[config.mk]
export PLATFORM = asap7
export DESIGN_NAME = seq_mul
export DESIGN_NICKNAME = d
export VERILOG_FILES = /design/src/rtl/seq_mul_pkg.sv /design/src/rtl/seq_mul_rca_add.sv /design/src/rtl/seq_mul.sv
export SDC_FILE = /design/constraint.sdc
export NUM_CORES = 1
export LEC_CHECK = 0
export BUFFER_PORTS_ARGS = -buffer_cell BUFx3_ASAP7_75t_R
export CORE_AREA = 1 1 8 8.2
export CORNER = WC
export DETAILED_ROUTE_END_ITERATION = 10
export DIE_AREA = 0 0 9 9.2
export RECOVER_POWER = 25
export SKIP_LAST_GASP = 1
export SYNTH_ARGS = -nofsm -noshare
export SYNTH_HDL_FRONTEND = slang
export SYNTH_SLANG_ARGS = --single-unit
[constraint.sdc]
# times in ps, capacitances in fF
create_clock -name clk -period 860 [get_ports clk]
set_input_delay 0 -clock clk [delete_from_list [all_inputs] [get_ports clk]]
set_output_delay 0 -clock clk [all_outputs]
set_load 2 [all_outputs]
[src/rtl/seq_mul_pkg.sv]
// Shared types and constants for the iterative multiplier.
// Imported by seq_mul.
package seq_mul_pkg;

  typedef enum logic [1:0] {
    IDLE = 2'd0,
    RUN  = 2'd1,
    DONE = 2'd2
  } mul_state_t;

  localparam logic RCA_CTRL_ADD = 1'b0;
  localparam logic RCA_CTRL_SUB = 1'b1;

  function automatic int prod_w(input int w);
    return 2 * w;
  endfunction

endpackage

[src/rtl/seq_mul_rca_add.sv]
// Ripple-carry adder/subtractor, ctrl=0 adds, ctrl=1 subtracts.
// Pure combinational; carry-out is the WIDTH+1th sum bit.
module rca_add #(
  parameter int WIDTH = 4
) (
  input  logic [WIDTH-1:0] a,
  input  logic [WIDTH-1:0] b,
  input  logic             ctrl,
  output logic [WIDTH-1:0] sum,
  output logic             cout
);

  // Bit-serial carry chain; subtraction uses ~b + 1.
  always_comb begin
    logic [WIDTH:0]   c;
    logic [WIDTH-1:0] bx;
    bx   = b ^ {WIDTH{ctrl}};
    c    = '0;
    sum  = '0;
    c[0] = ctrl;
    for (int i = 0; i < WIDTH; i++) begin
      sum[i]   = a[i] ^ bx[i] ^ c[i];
      c[i+1]   = (a[i] & bx[i]) | (c[i] & (a[i] ^ bx[i]));
    end
    cout = c[WIDTH];
  end

endmodule

[src/rtl/seq_mul.sv]
// Iterative unsigned shift-and-add multiplier.
// One adder, WIDTH cycles per product, valid/ready on both sides.
module seq_mul
  import seq_mul_pkg::*;
#(
  parameter int WIDTH = 4
) (
  input  logic                  clk,
  input  logic                  rst_n,
  input  logic                  in_valid,
  output logic                  in_ready,
  input  logic [WIDTH-1:0]      a,
  input  logic [WIDTH-1:0]      b,
  output logic                  out_valid,
  input  logic                  out_ready,
  output logic [2*WIDTH-1:0]    product,
  output logic                  busy
);

  localparam int CW = $clog2(WIDTH + 1);
  localparam int PW = prod_w(WIDTH);

  mul_state_t       state_q, state_d;
  logic [WIDTH-1:0] mcand_q, mcand_d;
  logic [WIDTH-1:0] hi_q, hi_d;
  logic [WIDTH-1:0] lo_q, lo_d;
  logic [CW-1:0]    cnt_q, cnt_d;

  logic [WIDTH-1:0] add_b;
  logic [WIDTH-1:0] sum;
  logic             cout;

  assign add_b = lo_q[0] ? mcand_q : '0;

  rca_add #(
    .WIDTH (WIDTH)
  ) u_add (
    .a    (hi_q),
    .b    (add_b),
    .ctrl (RCA_CTRL_ADD),
    .sum  (sum),
    .cout (cout)
  );

  // Next-state and datapath update for the shift-add loop.
  always_comb begin
    state_d = state_q;
    mcand_d = mcand_q;
    hi_d    = hi_q;
    lo_d    = lo_q;
    cnt_d   = cnt_q;
    unique case (state_q)
      IDLE: begin
        if (in_valid) begin
          mcand_d = a;
          hi_d    = '0;
          lo_d    = b;
          cnt_d   = '0;
          state_d = RUN;
        end
      end
      RUN: begin
        {hi_d, lo_d} = {cout, sum, lo_q[WIDTH-1:1]};
        cnt_d        = cnt_q + 1'b1;
        if (cnt_q == CW'(WIDTH - 1)) state_d = DONE;
      end
      DONE: begin
        if (out_ready) state_d = IDLE;
      end
      default: state_d = IDLE;
    endcase
  end

  // State and operand registers.
  always_ff @(posedge clk or negedge rst_n) begin
    if (!rst_n) begin
      state_q <= IDLE;
      mcand_q <= '0;
      hi_q    <= '0;
      lo_q    <= '0;
      cnt_q   <= '0;
    end else begin
      state_q <= state_d;
      mcand_q <= mcand_d;
      hi_q    <= hi_d;
      lo_q    <= lo_d;
      cnt_q   <= cnt_d;
    end
  end

  assign in_ready  = (state_q == IDLE);
  assign out_valid = (state_q == DONE);
  assign busy      = (state_q != IDLE);
  assign product   = out_valid ? PW'({hi_q, lo_q}) : '0;

endmodule
==> results.toml, run 1 <==
[routing]
via_count = 1018
postRouteAntennaNets = 0
vias_per_cell = 5.14
wl_per_cell_um = 1.33
initialDrtViolationCount = 28
drtPass1Iterations = 2
drc = 0
wirelength_um = 263

[synth]
synth_top_cell_area_share_pct = 46.2
yosysWarnings = 1
syn_inst = 92
synth_area_um2 = 14.0
synth_area_leaders = "DFFASRHQNx1 (46%), AND3x1 (6.3%), AO22x1 (5.6%)"
ys_ff_latch = 17
synthDistinctLibCells = 25
avgSynthCellArea_um2 = 0.152
yosysSeqAreaShare_pct = 46.2
yosysTopAreaCell = "DFFASRHQNx1"

[final_layout]
nNetsFinal = 162
drive_above_1_share_pct = 37.7
fill_cells = 238
antenna_cells = 0
area_growth_pct = 36.9
finalNonFillerCells = 198

[placed_design]
dp_hpwl_um = 198
finalWeightedCongestion = 0.478
portBuffers = 22
place_inst = 175

[power_and_ir_drop]
leakage_nw = 184
ir_worst_vdd_v = 0.000913
power_density_mw_per_mm2 = 4870

[floorplanning]
rows = 26
fp.dieW_um = 9
ios = 23
core_um2 = 48.9
die_h_um = 9.20
start_util_pct = 28.5
fp.dieArea_um2 = 82.8

[clock_network]
htreeDepth = 1
cts_setup_buffers = 0
cts_buffer_depth = 2
clk_latency_ps = 66
clock-root-buffer = "BUFx2"
cts_tree = "built"
path_clk_slew_ps = 46
cts_buffers = 3
clock_sinks = 17

[global_routing]
grt_pass1_wl_um = 446
gr-usage-m4_pct = 1.73
use_m2_pct = 8.49
grt_overflow = 0
track_usage_pct = 4.28
busiest_layer = "M2"
grt_max_degree = 18
gr-usage-m3_pct = 8.45
grt_pass1_vias = 1053

[setup_path]
endpoint_kind = "register"
worstSetupPathType = "reg -> reg"
required_ps = 894
crit_fanout = 6
critPathBufInv = 1
crit_chain = "OR3x2 -> FAx1 -> INVx1 -> FAx1 -> FAx1 -> OAI22x1"
arrival_ps = 502
startpoint_type = "register"
crit_top_cell = "FAx1"
cpMaxStageDelayCell = "DFFASRHQNx1"
cpPeakStageDelay_ps = 128
crit_family = "adder cells"

[sta]
hold_viol_final = 0
setup_viol = 0
rsz0062_at_grt = "no"
fin_skew_ps = 5.71
finalSetupTns_ps = 0
fmax_ghz = 2.13
min_period_over_period_pct = 54.5
tightest_slew_ps = 193
slew_viol_final = 0
timing.slew.headroom_pct = 39.7
final.min_clock_period_ps = 469

[flow_run]
drv_cap = 0

[worst_hold_path]
hold_path_class = "in -> reg"

[outcome]
outcome = "completed"
-- state kept, by name, summed over array words and instances (netlist names) --
register and cells:
cnt_q 3, hi_q 4, lo_q 4, mcand_q 4, state_q 2
-- power by group --
group          switching, W  internal (W)
sequential        0.0000105     0.0000288
combinational     0.0000215     0.0000228
clock            0.00000555    0.00000368
total             0.0000375     0.0000552
-- area by class of cell --
| type | count | area, um^2 | share of cell area (%) |
|---|---|---|---|
| Timing Repair Buffer | 41 | 3.30 | 17.3 |
| Clock buffer | 4 | 0.292 | 1.53 |
| Tap cell | 52 | 1.52 | 7.94 |
| Inverter | 13 | 0.583 | 3.05 |
| Tie cell | 17 | 0.744 | 3.89 |
| Multi-Input combinational cell | 54 | 6.23 | 32.6 |
| Sequential cell | 17 | 6.44 | 33.7 |
-- per-stage QoR --
| step | area [um^2] | power, W | utilization (%) | hold slack (ps) | setup WS, ps |
|---|---|---|---|---|---|
| floorplan | 14.7 | 0.0000788 | - | -28.2 | 412 |
| global placement | 17.4 | 0.0000823 | 35.7 | 10.9 | 400 |
| detailed placement | 17.4 | 0.0000829 | 35.7 | 10.5 | 395 |
| CTS | 19.1 | 0.0000935 | 39.1 | 3.25 | 385 |
| global route | 19.1 | 0.0000970 | 39.1 | 0.854 | 372 |
| finish | 19.1 | 0.0000929 | 39.1 | 3.41 | 391 |
-- worst min-delay path: cells and delay by family --
family                 cells  cell delay [ps]
AO/OA/AOI/OAI              2               53
buffers and inverters      2               45
-- metal layers --
layer	part of all wire, %	routed length, um	up-vias
M1	-	-	395
M2	33	86	543
M3	51	135	60
M4	9.1	24	20
M5	6.1	16	0
M6	0	0	0
M7	0	0	-
-- path summary, 6_finish.rpt --
check                           startpoint    endpoint  slack [ps]  cells past startpoint
worst max-delay path               lo_q[0]     hi_q[2]         391                      6
worst min-delay path              in_valid     hi_q[2]           3                      4
worst max register to register     lo_q[0]     hi_q[2]         391                      6
worst min register to register     hi_q[3]     hi_q[3]          83                      1
max in group asynchronous            rst_n     lo_q[0]         817                      4
min in group asynchronous            rst_n  state_q[0]           7                      4
-- layout by cell type, fill, tap and decap left out, drive strengths merged --
cell	netlist	final
TIEHI	1	17
OR3	1	1
NOR3	1	1
OR2	2	2
FA	3	3
AO21	5	5
NOR2	7	7
AND2	1	1
AND3	10	10
OAI22	4	4
AO31	1	1
NAND2	4	4
OA31	1	1
DFFASRHQN	17	17
AO22	7	7
INV	13	13
OA21	2	2
OAI21	2	2
AO32	3	3
BUF	7	45
-- cells in the mapped netlist --
library cell and number:
DFFASRHQNx1 17, INVx1 12, AND3x1 10, NOR2x1 7
AO22x1 6, AO21x1 5, NAND2x1 4, OAI22x1 4
AO32x1 3, BUFx2 3, FAx1 3, BUFx3 2
OA21x2 2, OAI21x1 2, OR2x4 2, AND2x2 1
AO22x2 1, AO31x2 1, BUFx4f 1, BUFx6f 1
INVx2 1, NOR3x1 1, OA31x2 1, OR3x2 1
TIEHIx1 1
-- repair_timing --
action / 4_1_cts / 5_1_grt
hold buffers: 19 / 0
gates resized for setup: 0 / 0
hold endpoints to repair: 32 / 0
-- kinds of logic (layout without fill, tap and decap cells) --
| family | after synthesis | count (layout) | share of synthesized area (%) |
|---|---|---|---|
| AND/OR/NAND/NOR | 26 | 26 | 17.3 |
| adder cells (fa/ha/maj) | 3 | 3 | 4.39 |
| flip-flops | 17 | 17 | 46.2 |
| other | 1 | 17 | 0.313 |
| AO/OA/AOI/OAI | 25 | 25 | 22.9 |
| buffers and inverters | 20 | 58 | 8.88 |
No activity file was read; power rests on OpenSTA's default activity.
==> run 2, diff against run 1 <==
--- a/config.mk
+++ b/config.mk
@@ -5,11 +5,12 @@
 export SDC_FILE = /design/constraint.sdc
 export NUM_CORES = 1
 export LEC_CHECK = 0
+export ABC_AREA = 1
 export BUFFER_PORTS_ARGS = -buffer_cell BUFx3_ASAP7_75t_R
-export CORE_AREA = 1 1 8 8.2
+export CORE_AREA = 1 1 8.2 8.4
 export CORNER = WC
 export DETAILED_ROUTE_END_ITERATION = 10
-export DIE_AREA = 0 0 9 9.2
+export DIE_AREA = 0 0 9.2 9.4
 export RECOVER_POWER = 25
 export SKIP_LAST_GASP = 1
 export SYNTH_ARGS = -nofsm -noshare
==> constraint.sdc (replaced) <==
# times in ps, capacitances in fF
create_clock -name clk -period 416 [get_ports clk]
set_input_delay 0 -clock clk [delete_from_list [all_inputs] [get_ports clk]]
set_output_delay 0 -clock clk [all_outputs]
set_load 2 [all_outputs]
==> results.toml, run 2 <==
[setup_path]
crit_fanout = 3
ff2ff_path_depth = 6
cp.depth = 6
startpoint_type = "register"
cpMaxStageDelayCell = "DFFASRHQNx1"
worstSetupPathType = "reg -> reg"
arrival_ps = 451
cpPeakStageDelay_ps = 112
crit_top_cell = "FAx1"
crit_family = "adder cells"
crit_chain = "BUFx3 -> BUFx2 -> OR2x2 -> FAx1 -> FAx1 -> OAI22x1"
required_ps = 453
critPathBufInv = 2
endpoint_kind = "register"

[power_and_ir_drop]
power_w = 0.000260
power_density_mw_per_mm2 = 11900
leakage_nw = 224
ir_worst_vdd_v = 0.00229

[synth]
synthSimpleGateAreaFrac_pct = 24.5
synth_compound_area_share_pct = 18.3
synth-adder-area-share_pct = 4.09
synth_area_um2 = 15.0
yosys-top-cells-count = "DFFASRHQNx1 (17), INVx1 (13), NOR2x1 (13)"
avgSynthCellArea_um2 = 0.141
synth-main-ff-cell = "DFFASRHQNx1"
yosysWarnings = 1
ys_ff_latch = 17
synth_area_leaders = "DFFASRHQNx1 (43%), NOR2x1 (7.6%), AOI21x1 (7.0%)"
yosysTopAreaCell = "DFFASRHQNx1"
synth_comb_area_leader = "simple AND/OR/NAND/NOR gates"
syn_inst = 106
synth.most_common_cell = "DFFASRHQNx1"
yosysSeqAreaShare_pct = 43.0
synth_top_cell_area_share_pct = 43.0
synthDistinctLibCells = 24
synth_xor_area_share_pct = 1.07
async_reset_ff_share_pct = 100

[floorplanning]
start_util_pct = 28.8
fp.dieW_um = 9.20
core_um2 = 52.0
die_h_um = 9.40
rows = 27
ios = 23
fp.dieArea_um2 = 86.5

[clock_network]
htreeDepth = 1
cts_buffer_depth = 2
cts_buffers = 3
cts_tree = "built"
clk_latency_ps = 65
clock_sinks = 17
clock-root-buffer = "BUFx2"
path_clk_slew_ps = 45

[placed_design]
portBuffers = 22
finalWeightedCongestion = 0.489
dp_hpwl_um = 225

[routing]
drc = 0
via_count = 1153
wl_per_cell_um = 1.24
initialDrtViolationCount = 15
wirelength_um = 295
vias_per_cell = 4.84
drtPass1Iterations = 2
m4WireLength_um = 22
dr_wl_m3_um = 147
drt-m2-wl_um = 113
postRouteAntennaNets = 0

[final_layout]
final_common_cell = "BUFx2"
reg_top3 = "hi_q: 4 flops, lo_q: 4 flops, mcand_q: 4 flops"
multiInputGateArea_um2 = 7.19
regArea_um2 = 6.44
drive_above_1_share_pct = 42.4
area_growth_pct = 45.9
utilization_pct = 42.1
fill_cells = 279
final_cell_mix = "BUFx2 (43), BUFx3 (22), DFFASRHQNx1 (17), TIEHIx1 (17)"
antenna_cells = 0
nNetsFinal = 200

[outcome]
outcome = "completed"

[flow_run]
drv_cap = 0

[sta]
fin_skew_ps = 5.37
setup_viol = 0
min_period_over_period_pct = 99.6
rsz0062_at_grt = "yes"
slew_viol_final = 0
hold_viol_final = 0
tightest_slew_ps = 131
fmax_ghz = 2.41
final.min_clock_period_ps = 414
timing.slew.headroom_pct = 59.0
finalSetupTns_ps = 0

[global_routing]
grt_max_degree = 18
grt_pass1_vias = 1184
grt_overflow = 0
grt_pass1_wl_um = 511
track_usage_pct = 4.53

[worst_hold_path]
hold_path_depth = 5
hold_path_class = "in -> reg"
-- run 2: through the flow --
step           setup slack [ps]  area (um^2)  hold slack [ps]  instances
2_1_floorplan             -8.02         15.7            -28.2        122
3_3_place_gp               2.30         19.5             10.9        205
3_5_place_dp              -6.79         19.5             11.7        205
4_1_cts                   -1.93         21.9             6.05        238
5_1_grt                   -20.3         21.9             4.79        238
6_report                   1.64         21.9             8.79        238
-- run 2: area by class of cell --
cell class                 count  area share [%]
clock buffer                   4            1.33
multi-input combinational     69            32.9
sequential                    17            29.5
tap                           54            7.20
timing repair buffer          62            22.5
tie                           17            3.40
inverter                      15            3.27
-- run 2: final timing paths --
| path | startpoint | slack, ps | to |
|---|---|---|---|
| setup / recovery | lo_q[0] | 2 | hi_q[2] |
| hold reg to reg | hi_q[3] | 83 | hi_q[3] |
| hold / removal | b[1] | 9 | lo_q[1] |
| setup reg to reg | lo_q[0] | 2 | hi_q[2] |
| max in group asynchronous | rst_n | 372 | mcand_q[1] |
| min in group asynchronous | rst_n | 9 | state_q[0] |
-- run 2: cells by family (layout without fill, tap and decap cells) --
family          after synthesis  count (layout)
compound gates               25              25
xor+xnor                      1               1
fa+ha+maj                     3               3
buf+inv                      19              81
flops                        17              17
other cells                   1              17
simple gates                 40              40
-- run 2: worst min-delay path: cells and delay by family --
family	cells	cell delay [ps]
compound gates	2	40
simple gates	1	16
buf+inv	2	48
-- run 2: where the power goes --
group / internal (W) / switching, W / total (W)
clock: 0.00000761 / 0.0000115 / 0.0000191
combinational: 0.0000781 / 0.0000813 / 0.000159
sequential: 0.0000641 / 0.0000174 / 0.0000815
-- run 2: timing repair --
action                                  CTS  global route
hold buffers                             27             0
gates resized for setup                   0             1
endpoints found under the setup margin    1             1
hold endpoints to repair                 27             0
pin swaps                                 2             2
setup buffers                             2             0
-- run 2: metal layers --
layer | global-route usage (%) | share of wire [%]
M2 | 9.50 | 38
M3 | 9.34 | 50
M4 | 1.44 | 7.5
M5 | 1.74 | 3.7
M6 | 0 | 0
M7 | 0 | 0
==> run 3, diff against run 2 <==
--- a/config.mk
+++ b/config.mk
@@ -11,7 +11,6 @@
 export CORNER = WC
 export DETAILED_ROUTE_END_ITERATION = 10
 export DIE_AREA = 0 0 9.2 9.4
-export RECOVER_POWER = 25
 export SKIP_LAST_GASP = 1
 export SYNTH_ARGS = -nofsm -noshare
 export SYNTH_HDL_FRONTEND = slang
==> results.toml, run 3 (same netlist as run 2, synthesis figures left out) <==
[outcome]
outcome = "completed"

[floorplanning]
rows = 27
die_h_um = 9.40
ios = 23
fp.dieW_um = 9.20
fp.dieArea_um2 = 86.5
start_util_pct = 28.8
core_um2 = 52.0

[global_routing]
grt_pass1_vias = 1184
grt_max_degree = 18
grt_overflow = 0
track_usage_pct = 4.53
grt_pass1_wl_um = 511

[routing]
postRouteAntennaNets = 0
drtPass1Iterations = 2
via_count = 1153
initialDrtViolationCount = 15
vias_per_cell = 4.84
drt-m2-wl_um = 113
m4WireLength_um = 22
drc = 0
dr_wl_m3_um = 147
wl_per_cell_um = 1.24
wirelength_um = 295

[setup_path]
crit_chain = "BUFx3 -> BUFx2 -> OR2x2 -> FAx1 -> FAx1 -> OAI22x1"
arrival_ps = 451
worstSetupPathType = "reg -> reg"
startpoint_type = "register"
cpPeakStageDelay_ps = 112
crit_family = "adder cells"
crit_top_cell = "FAx1"
required_ps = 453
critPathBufInv = 2
cpMaxStageDelayCell = "DFFASRHQNx1"
endpoint_kind = "register"
crit_fanout = 3

[power_and_ir_drop]
power_density_mw_per_mm2 = 11900
ir_worst_vdd_v = 0.00229
leakage_nw = 225

[final_layout]
nNetsFinal = 200
reg_top3 = "hi_q: 4 flops, lo_q: 4 flops, mcand_q: 4 flops"
utilization_pct = 42.1
final_common_cell = "BUFx2"
final_cell_mix = "BUFx2 (42), BUFx3 (23), DFFASRHQNx1 (17), TIEHIx1 (17)"
area_growth_pct = 46.0
antenna_cells = 0
fill_cells = 279
drive_above_1_share_pct = 42.4

[sta]
fmax_ghz = 2.41
final.min_clock_period_ps = 414
hold_viol_final = 0
min_period_over_period_pct = 99.6
fin_skew_ps = 5.37
rsz0062_at_grt = "yes"
timing.slew.headroom_pct = 59.0
finalSetupTns_ps = 0
tightest_slew_ps = 131
slew_viol_final = 0
setup_viol = 0
setup_slack_ps = 1.64

[placed_design]
pre_cts_ws_ps = -6.79
dp_hpwl_um = 225
finalWeightedCongestion = 0.489
portBuffers = 22

[clock_network]
htreeDepth = 1
clk_latency_ps = 65
clock-root-buffer = "BUFx2"
cts_tree = "built"
clock_sinks = 17
cts_buffer_depth = 2
cts_buffers = 3
path_clk_slew_ps = 45

[flow_run]
drv_cap = 0

[worst_hold_path]
hold_path_class = "in -> async"
==> run 3: per-stage QoR <==
step / instance area (um^2) / instances / power, W / hold slack (ps)
3_5_place_dp: 19.5 / 205 / 0.000232 / 11.7
3_3_place_gp: 19.5 / 205 / 0.000230 / 10.9
5_1_grt: 21.9 / 238 / 0.000272 / 4.79
2_1_floorplan: 15.7 / 122 / 0.000204 / -28.2
4_1_cts: 21.9 / 238 / 0.000262 / 6.05
6_report: 21.9 / 238 / 0.000260 / 6.93
==> run 3: layer usage <==
layer / track usage [%] / up-vias / share of wire (%)
M1: - / 468 / -
M2: 9.50 / 620 / 38
M3: 9.34 / 51 / 50
M4: 1.44 / 14 / 7.5
M5: 1.74 / 0 / 3.7
M6: 0 / 0 / 0
M7: 0 / - / 0
==> run 3: what timing repair did <==
| item | CTS | global route |
|---|---|---|
| pin swaps | 2 | 2 |
| setup buffers | 2 | 0 |
| resized for setup | 0 | 1 |
| hold endpoints to repair | 27 | 0 |
| endpoints found under the setup margin | 1 | 1 |
| hold buffers | 27 | 0 |
| gates cloned | 0 | 0 |
==> run 3: area by class of cell <==
cell class | instances | area [um^2] | share of cell area [%]
Tie cell | 17 | 0.744 | 3.40
Sequential cell | 17 | 6.44 | 29.4
Clock buffer | 4 | 0.292 | 1.33
Tap cell | 54 | 1.57 | 7.20
Timing Repair Buffer | 62 | 4.93 | 22.5
Inverter | 15 | 0.714 | 3.26
Multi-Input combinational cell | 69 | 7.19 | 32.8
==> run 3: final timing paths <==
| path | start | end | cells past startpoint | slack (ps) |
|---|---|---|---|---|
| hold / removal | rst_n | state_q[0] | 4 | 7 |
| setup / recovery | lo_q[0] | hi_q[2] | 6 | 2 |
| min in group clk | b[1] | lo_q[1] | 5 | 9 |
| hold reg to reg | hi_q[3] | hi_q[3] | 1 | 83 |
| setup reg to reg | lo_q[0] | hi_q[2] | 6 | 2 |
| max in group asynchronous | rst_n | mcand_q[1] | 4 | 374 |
==> run 3: power breakdown <==
group / internal (W) / switching, W
registers: 0.0000641 / 0.0000174
clock network: 0.00000761 / 0.0000115
logic: 0.0000781 / 0.0000813
total: 0.000150 / 0.000110
==> run 3: tightest hold or removal path, delay by kind of cell <==
family	cells	cell delay, ps
buffers and inverters	4	127
